### src/rtl/change_dispenser_if.sv
// Payout request/result bundle between the vending controller and the change dispenser.
interface change_dispenser_if;
  logic       pay_valid;
  logic [5:0] pay_amount;
  logic       pay_ready;
  logic [5:0] paid_total;
  logic       pay_done;
  logic       pay_short;
  logic [5:0] short_amount;

  modport master (
    output pay_valid,
    output pay_amount,
    input  pay_ready,
    input  paid_total,
    input  pay_done,
    input  pay_short,
    input  short_amount
  );

  modport slave (
    input  pay_valid,
    input  pay_amount,
    output pay_ready,
    output paid_total,
    output pay_done,
    output pay_short,
    output short_amount
  );
endinterface

### src/rtl/change_dispenser.sv
// Change dispenser: pays a latched amount greedily from four coin hoppers (10/5/2/1),
// confirming every coin with the exit sensor and declaring a jam when the ack times out.
module change_dispenser #(
  parameter int INV_W       = 8,
  parameter int INIT_INV    = 20,
  parameter int ACK_TIMEOUT = 16,
  parameter int LOW_MARK    = 2
) (
  input  logic                clk,
  input  logic                reset,
  change_dispenser_if.slave   pay_if,
  output logic [3:0]          o_eject,
  input  logic                i_eject_ack,
  input  logic                i_load_en,
  input  logic [1:0]          i_load_sel,
  input  logic [INV_W-1:0]    i_load_count,
  output logic                o_jam,
  input  logic                i_jam_clr,
  output logic [3:0]          o_inv_low
);

  typedef enum logic [2:0] {
    S_IDLE     = 3'd0,
    S_SELECT   = 3'd1,
    S_EJECT    = 3'd2,
    S_WAIT_ACK = 3'd3,
    S_JAM      = 3'd4,
    S_DONE     = 3'd5
  } state_t;

  state_t           r_state;
  state_t           w_next_state;
  logic [INV_W-1:0] r_inv [4];
  logic [5:0]       r_remaining;
  logic [5:0]       r_paid_total;
  logic [5:0]       r_short_amount;
  logic [1:0]       r_sel;
  logic [7:0]       r_timer;
  logic             r_pay_ready;
  logic             r_pay_done;
  logic             r_pay_short;
  logic             r_jam;
  logic [3:0]       r_eject;
  logic             w_pick_found;
  logic [1:0]       w_pick_idx;
  logic             w_accept;
  logic             w_ack_hit;
  logic             w_timeout;

  function automatic logic [5:0] denom_value(input logic [1:0] idx);
    case (idx)
      2'd0:    denom_value = 6'd1;
      2'd1:    denom_value = 6'd2;
      2'd2:    denom_value = 6'd5;
      2'd3:    denom_value = 6'd10;
      default: denom_value = 6'd1;
    endcase
  endfunction

  function automatic logic [3:0] onehot4(input logic [1:0] idx);
    onehot4 = 4'b0001 << idx;
  endfunction

  assign w_accept  = (r_state == S_IDLE) && pay_if.pay_valid;
  assign w_ack_hit = (r_state == S_WAIT_ACK) && i_eject_ack;
  assign w_timeout = (r_timer == 8'(ACK_TIMEOUT - 1));

  // Greedy pick: largest stocked denomination that still fits the remainder.
  always_comb begin
    w_pick_found = 1'b0;
    w_pick_idx   = 2'd0;
    for (int i = 3; i >= 0; i--) begin
      if (!w_pick_found && (denom_value(2'(i)) <= r_remaining) && (r_inv[i] != '0)) begin
        w_pick_found = 1'b1;
        w_pick_idx   = 2'(i);
      end else begin
        w_pick_found = w_pick_found;
      end
    end
  end

  always_ff @(posedge clk or posedge reset) begin
    if (reset) begin
      r_state <= S_IDLE;
    end else begin
      r_state <= w_next_state;
    end
  end

  always_comb begin
    w_next_state = r_state;
    case (r_state)
      S_IDLE: begin
        if (pay_if.pay_valid) begin
          w_next_state = S_SELECT;
        end else begin
          w_next_state = S_IDLE;
        end
      end
      S_SELECT: begin
        if (r_remaining == 6'd0) begin
          w_next_state = S_DONE;
        end else if (w_pick_found) begin
          w_next_state = S_EJECT;
        end else begin
          w_next_state = S_DONE;
        end
      end
      S_EJECT: begin
        w_next_state = S_WAIT_ACK;
      end
      S_WAIT_ACK: begin
        // A coin seen on the final timer cycle still counts as delivered.
        if (i_eject_ack) begin
          w_next_state = S_SELECT;
        end else if (w_timeout) begin
          w_next_state = S_JAM;
        end else begin
          w_next_state = S_WAIT_ACK;
        end
      end
      S_JAM: begin
        if (i_jam_clr) begin
          w_next_state = S_DONE;
        end else begin
          w_next_state = S_JAM;
        end
      end
      S_DONE: begin
        w_next_state = S_IDLE;
      end
      default: begin
        w_next_state = S_IDLE;
      end
    endcase
  end

  // A load in the same IDLE cycle as an accept lands before SELECT inspects stock.
  always_ff @(posedge clk or posedge reset) begin
    if (reset) begin
      for (int i = 0; i < 4; i++) begin
        r_inv[i] <= INV_W'(INIT_INV);
      end
    end else if ((r_state == S_IDLE) && i_load_en) begin
      r_inv[i_load_sel] <= i_load_count;
    end else if (r_state == S_EJECT) begin
      r_inv[r_sel] <= r_inv[r_sel] - INV_W'(1);
    end
  end

  always_ff @(posedge clk or posedge reset) begin
    if (reset) begin
      r_remaining  <= 6'd0;
      r_paid_total <= 6'd0;
    end else if (w_accept) begin
      r_remaining  <= pay_if.pay_amount;
      r_paid_total <= 6'd0;
    end else if (w_ack_hit) begin
      r_remaining  <= r_remaining - denom_value(r_sel);
      r_paid_total <= r_paid_total + denom_value(r_sel);
    end
  end

  always_ff @(posedge clk or posedge reset) begin
    if (reset) begin
      r_sel   <= 2'd0;
      r_timer <= 8'd0;
    end else if (r_state == S_SELECT) begin
      r_sel   <= w_pick_idx;
      r_timer <= 8'd0;
    end else if ((r_state == S_EJECT) || (r_state == S_WAIT_ACK)) begin
      r_timer <= r_timer + 8'd1;
    end
  end

  always_ff @(posedge clk or posedge reset) begin
    if (reset) begin
      r_pay_short    <= 1'b0;
      r_short_amount <= 6'd0;
    end else if (w_accept) begin
      r_pay_short    <= 1'b0;
      r_short_amount <= 6'd0;
    end else if ((w_next_state == S_DONE) && (r_state != S_DONE)) begin
      r_pay_short    <= (r_remaining != 6'd0);
      r_short_amount <= r_remaining;
    end
  end

  // Status strobes are registered from the next state so they line up with that state.
  always_ff @(posedge clk or posedge reset) begin
    if (reset) begin
      r_pay_ready <= 1'b1;
      r_pay_done  <= 1'b0;
      r_jam       <= 1'b0;
      r_eject     <= 4'd0;
    end else begin
      r_pay_ready <= (w_next_state == S_IDLE);
      r_pay_done  <= (w_next_state == S_DONE);
      r_jam       <= (w_next_state == S_JAM);
      r_eject     <= (w_next_state == S_EJECT) ? onehot4(w_pick_idx) : 4'd0;
    end
  end

  always_comb begin
    for (int i = 0; i < 4; i++) begin
      o_inv_low[i] = (r_inv[i] < INV_W'(LOW_MARK));
    end
  end

  assign pay_if.pay_ready    = r_pay_ready;
  assign pay_if.paid_total   = r_paid_total;
  assign pay_if.pay_done     = r_pay_done;
  assign pay_if.pay_short    = r_pay_short;
  assign pay_if.short_amount = r_short_amount;
  assign o_eject             = r_eject;
  assign o_jam               = r_jam;

endmodule

### src/flat_wrapper.sv
// flat-port wrapper written by rule: the top's interface ports become plain ports
module change_dispenser_flat 
#(
  parameter int INV_W       = 8,
  parameter int INIT_INV    = 20,
  parameter int ACK_TIMEOUT = 16,
  parameter int LOW_MARK    = 2
)
  (clk, reset, o_eject, i_eject_ack, i_load_en, i_load_sel, i_load_count, o_jam, i_jam_clr, o_inv_low, pay_if_pay_valid, pay_if_pay_amount, pay_if_pay_ready, pay_if_paid_total, pay_if_pay_done, pay_if_pay_short, pay_if_short_amount);
  change_dispenser_if pay_if_i ();
  input  logic clk;
  input  logic reset;
  output logic [3:0] o_eject;
  input  logic i_eject_ack;
  input  logic i_load_en;
  input  logic [1:0] i_load_sel;
  input  logic [INV_W-1:0] i_load_count;
  output logic o_jam;
  input  logic i_jam_clr;
  output logic [3:0] o_inv_low;
  input wire logic [$bits(pay_if_i.pay_valid)-1:0] pay_if_pay_valid;
  input wire logic [$bits(pay_if_i.pay_amount)-1:0] pay_if_pay_amount;
  output wire logic [$bits(pay_if_i.pay_ready)-1:0] pay_if_pay_ready;
  output wire logic [$bits(pay_if_i.paid_total)-1:0] pay_if_paid_total;
  output wire logic [$bits(pay_if_i.pay_done)-1:0] pay_if_pay_done;
  output wire logic [$bits(pay_if_i.pay_short)-1:0] pay_if_pay_short;
  output wire logic [$bits(pay_if_i.short_amount)-1:0] pay_if_short_amount;
  assign pay_if_i.pay_valid = pay_if_pay_valid;
  assign pay_if_i.pay_amount = pay_if_pay_amount;
  assign pay_if_pay_ready = pay_if_i.pay_ready;
  assign pay_if_paid_total = pay_if_i.paid_total;
  assign pay_if_pay_done = pay_if_i.pay_done;
  assign pay_if_pay_short = pay_if_i.pay_short;
  assign pay_if_short_amount = pay_if_i.short_amount;
  change_dispenser #(.INV_W(INV_W), .INIT_INV(INIT_INV), .ACK_TIMEOUT(ACK_TIMEOUT), .LOW_MARK(LOW_MARK)) u_core (.clk(clk), .reset(reset), .pay_if(pay_if_i), .o_eject(o_eject), .i_eject_ack(i_eject_ack), .i_load_en(i_load_en), .i_load_sel(i_load_sel), .i_load_count(i_load_count), .o_jam(o_jam), .i_jam_clr(i_jam_clr), .o_inv_low(o_inv_low));
endmodule
### config.mk
export PLATFORM = ihp-sg13g2
export DESIGN_NAME = change_dispenser_flat
export DESIGN_NICKNAME = d
export VERILOG_FILES = /design/src/rtl/change_dispenser_if.sv /design/src/rtl/change_dispenser.sv /design/src/flat_wrapper.sv
export SDC_FILE = /design/constraint.sdc
export NUM_CORES = 1
export LEC_CHECK = 0
export BUFFER_PORTS_ARGS = -buffer_cell sg13g2_buf_2
export CORE_MARGIN = 25
export CORE_UTILIZATION = 55
export CTS_CLUSTER_SIZE = 5
export DETAILED_ROUTE_END_ITERATION = 16
export GPL_TIMING_DRIVEN = 0
export MAX_ROUTING_LAYER = Metal4
export PLACE_DENSITY_LB_ADDON = 0.05
export SYNTH_ARGS = -nofsm -noshare
export SYNTH_HDL_FRONTEND = slang
export SYNTH_SLANG_ARGS = --single-unit
### constraint.sdc
create_clock -name clk -period 2 [get_ports clk]
set_clock_uncertainty 0.2 [all_clocks]
set_input_delay 0.1 -clock clk [delete_from_list [all_inputs] [get_ports clk]]
set_output_delay 0.1 -clock clk [all_outputs]
set_load 0.005 [all_outputs]
==> flow_metrics.tcl <==
set metrics [dict create \
    wirelength_mm 16.05 \
    min_period_ns 1.864 \
    setup_viol 0 \
    n_fill_cell 625 \
    hold_viol_final 0 \
    fin_crit_sh_pct 93.18 \
    antenna_cells 0 \
    path_buf_inv 5 \
    rsz0062_at_grt "false" \
    p_leak_uw 0.3302 \
    yosys-top-cells-count "dfrbpq_1, o21ai_1, a22oi_1, inv_1, nand2_1" \
    cp_data_required_time_ns 2.02 \
    grt_util_all_layers_pct 11.01 \
    slowest_stage "dfrbpq_1" \
    fp.dieArea_mm2 0.02827 \
    vias 3819 \
    setup_tns_ns 0 \
    seq_area_frac_synth_pct 45.33 \
    initial_core_util_pct 57.55 \
    cp_top_family "buffers and inverters" \
    synth_nets 469 \
    yosys.area.top_type "dfrbpq_1" \
    synthCells 447 \
    wl_per_cell_um 27.96 \
    path_class "reg2reg" \
    status "finished, violations left" \
    synth_area_leaders "dfrbpq_1, o21ai_1, a22oi_1" \
    worstPathMaxFanout 8 \
    hpwlAfterDp_mm 12.27 \
    clk_latency_ns 0.34 \
    use_metal2_pct 20.15 \
    syn2layout_area_growth_pct 19.46 \
    core_mm2 0.01334 \
    wl_metal4_um 764 \
    wl_metal3_mm 7.051 \
    yosysMostFrequentCell "dfrbpq_1" \
    cts_tree "built" \
    path_clk_slew_ns 0.03 \
    synth_top_area_share_pct 45.33 \
    nWellTaps 0 \
    tightest_slew_ns 0.5393 \
    numCtsBuffers 17 \
    die_y_um 168.1 \
    grt_pass1_wl_mm 25.72 \
    ir_drop_mv 9.325 \
    critical_path.cell_chain "buf_16 -> buf_16 -> buf_2 -> buf_2 -> buf_1 -> a22oi_1 -> o21ai_1 -> a22oi_1 -> or3_2 -> nand3_1" \
    power_uw 5858 \
    drive_above_1_share_pct 19.69 \
    netlist_area_mm2 0.007675 \
    globalplace.congestion 0.6306 \
    ios 46 \
    ys.flop_type "dfrbpq_1" \
    final_nets 589 \
    hold_path.class "reg2reg" \
    gr-usage-metal3_pct 12.39 \
    antenna_left 0 \
    fp.dieW_um 168.1 \
    violations "max-fanout violations" \
    placementRows 30 \
    cp-start-kind "flop" \
    maxCapViolations 0 \
    portBuffers 45 \
    route.detailed.drc 0 \
    final_cells 574 \
    syn_avg_cell_area_um2 17.17 \
    max_slew_margin_pct 78.49 \
    fmax_mhz 536.6 \
    slew_viol_final 0 \
    ys.warnings.count 1 \
    drtIter0Drc 312 \
    gr-total-overflow 0 \
    ys_types 39 \
    clk_path_buf_depth 2 \
    htreeDepth 4 \
    critPathArrivalTime_ns 1.88 \
    synth-seq-cells 71 \
    grt_pass1_vias 3924 \
    worstSetupEndpointType "flop" \
    critPathMaxStageDelay_ns 0.23 \
    routedLengthmetal2_mm 8.234 \
    busiest_layer "Metal2" \
    grt_max_degree 17 \
    placed_cells 522 \
    antenna_found_initial 0 \
    use_metal4_pct 0.09476 \
    power_density_mw_per_mm2 639.0 \
    cts_sinks 71 \
    cts-root-buf "buf_4" \
    drtPass1Iterations 4 \
    drv_fanout 1 \
    vias_per_cell 6.653 \
    holdWs_ns 0.1014 \
]
==> path summary, 6_finish.rpt <==
path | startpoint | endpoint | slack, ns | depth (start not counted)
max reg2reg | u_core.r_sel[0] | u_core.r_remaining[5] | 0.14 | 10
max in group asynchronous | reset | u_core.r_inv[3] | 0.67 | 6
min | u_core.r_inv[0] | u_core.r_inv[0] | 0.10 | 2
min reg2reg | u_core.r_inv[0] | u_core.r_inv[0] | 0.10 | 2
max | u_core.r_sel[0] | u_core.r_remaining[5] | 0.14 | 10
min in group asynchronous | reset | u_core.r_inv[8] | 0.30 | 4
==> tightest hold or removal path: cells and delay by family, from the launching register on <==
kind | cells | cell delay (ns)
AND/OR/NAND/NOR | 1 | 0.04
AO/OA/AOI/OAI | 1 | 0.04
flip-flops | 1 | 0.19
==> logic make-up after synthesis <==
group / count (synthesis) / share of synthesized area, %
buffers and inverters: 66 / 9.316
AO/OA/AOI/OAI: 117 / 15.68
flip-flops: 71 / 45.33
multiplexers: 24 / 8.016
AND/OR/NAND/NOR: 160 / 19.96
XOR/XNOR: 9 / 1.702
==> metal layers <==
metal,vias to the layer above,share of wire [%]
Metal1,1905,-
Metal2,1793,51
Metal3,121,44
Metal4,0,4.8
Metal5,-,0
==> sequential cells by signal, indices dropped and copies added, names as in the netlist <==
signal	cells
u_core.pay_if.pay_done	1
u_core.pay_if.short_amount	6
u_core.pay_if.paid_total	6
u_core.pay_if.pay_short	1
u_core.r_timer	8
u_core.r_remaining	6
u_core.o_eject	4
u_core.o_jam	1
u_core.pay_if.pay_ready	1
u_core.r_state	3
u_core.r_sel	2
u_core.r_inv	32
==> through the flow <==
stage	setup slack, ns	area, µm²	utilization [%]
global route	0.002328	9168	68.75
finish	0.1365	9168	68.75
CTS	0.05736	9123	68.41
floorplan	0.2544	7675	-
detailed placement	-0.02875	8301	62.24
global placement	-0.2928	8083	60.61
==> report_power, final <==
| group | switching [µW] | internal [µW] |
|---|---|---|
| clock | 405 | 617 |
| sequential | 285 | 2590 |
| combinational | 1030 | 931 |
==> cell usage in the layout (no fill, tap or decap), types with 7 or more instances in the layout <==
cell	synthesis	final
a21o_1	7	7
a21oi_1	14	13
a221oi_1	9	9
a22oi_1	38	38
and2_1	16	16
buf_1	10	38
buf_2	9	58
buf_4	6	8
buf_8	5	21
dfrbpq_1	71	71
dlygate4sd3_1	0	23
inv_1	32	40
mux2_1	15	15
mux4_1	9	9
nand2_1	30	30
nand2b_1	7	7
nand3_1	14	14
nor2_1	22	22
nor2b_1	13	13
nor3_1	16	15
o21ai_1	49	49
xnor2_1	7	7
==> cell type report <==
class / count / area (µm²) / area share (%)
multi-input cells: 310 / 3495 / 38.12
flip-flops and latches: 71 / 3478 / 37.94
repair buffers: 101 / 1038 / 11.32
plain buffers: 34 / 540.7 / 5.897
clock buffers: 17 / 391.9 / 4.275
inverters: 32 / 176.0 / 1.920
clock inverters: 9 / 48.99 / 0.5343
==> repair_timing <==
action,CTS,global route
endpoints found under the setup margin,11,19
pin swaps,0,2
hold buffers,23,0
endpoints found under the hold margin,53,0
setup buffers,0,3
resized for setup,3,4
(Power assumes the default switching activity.)
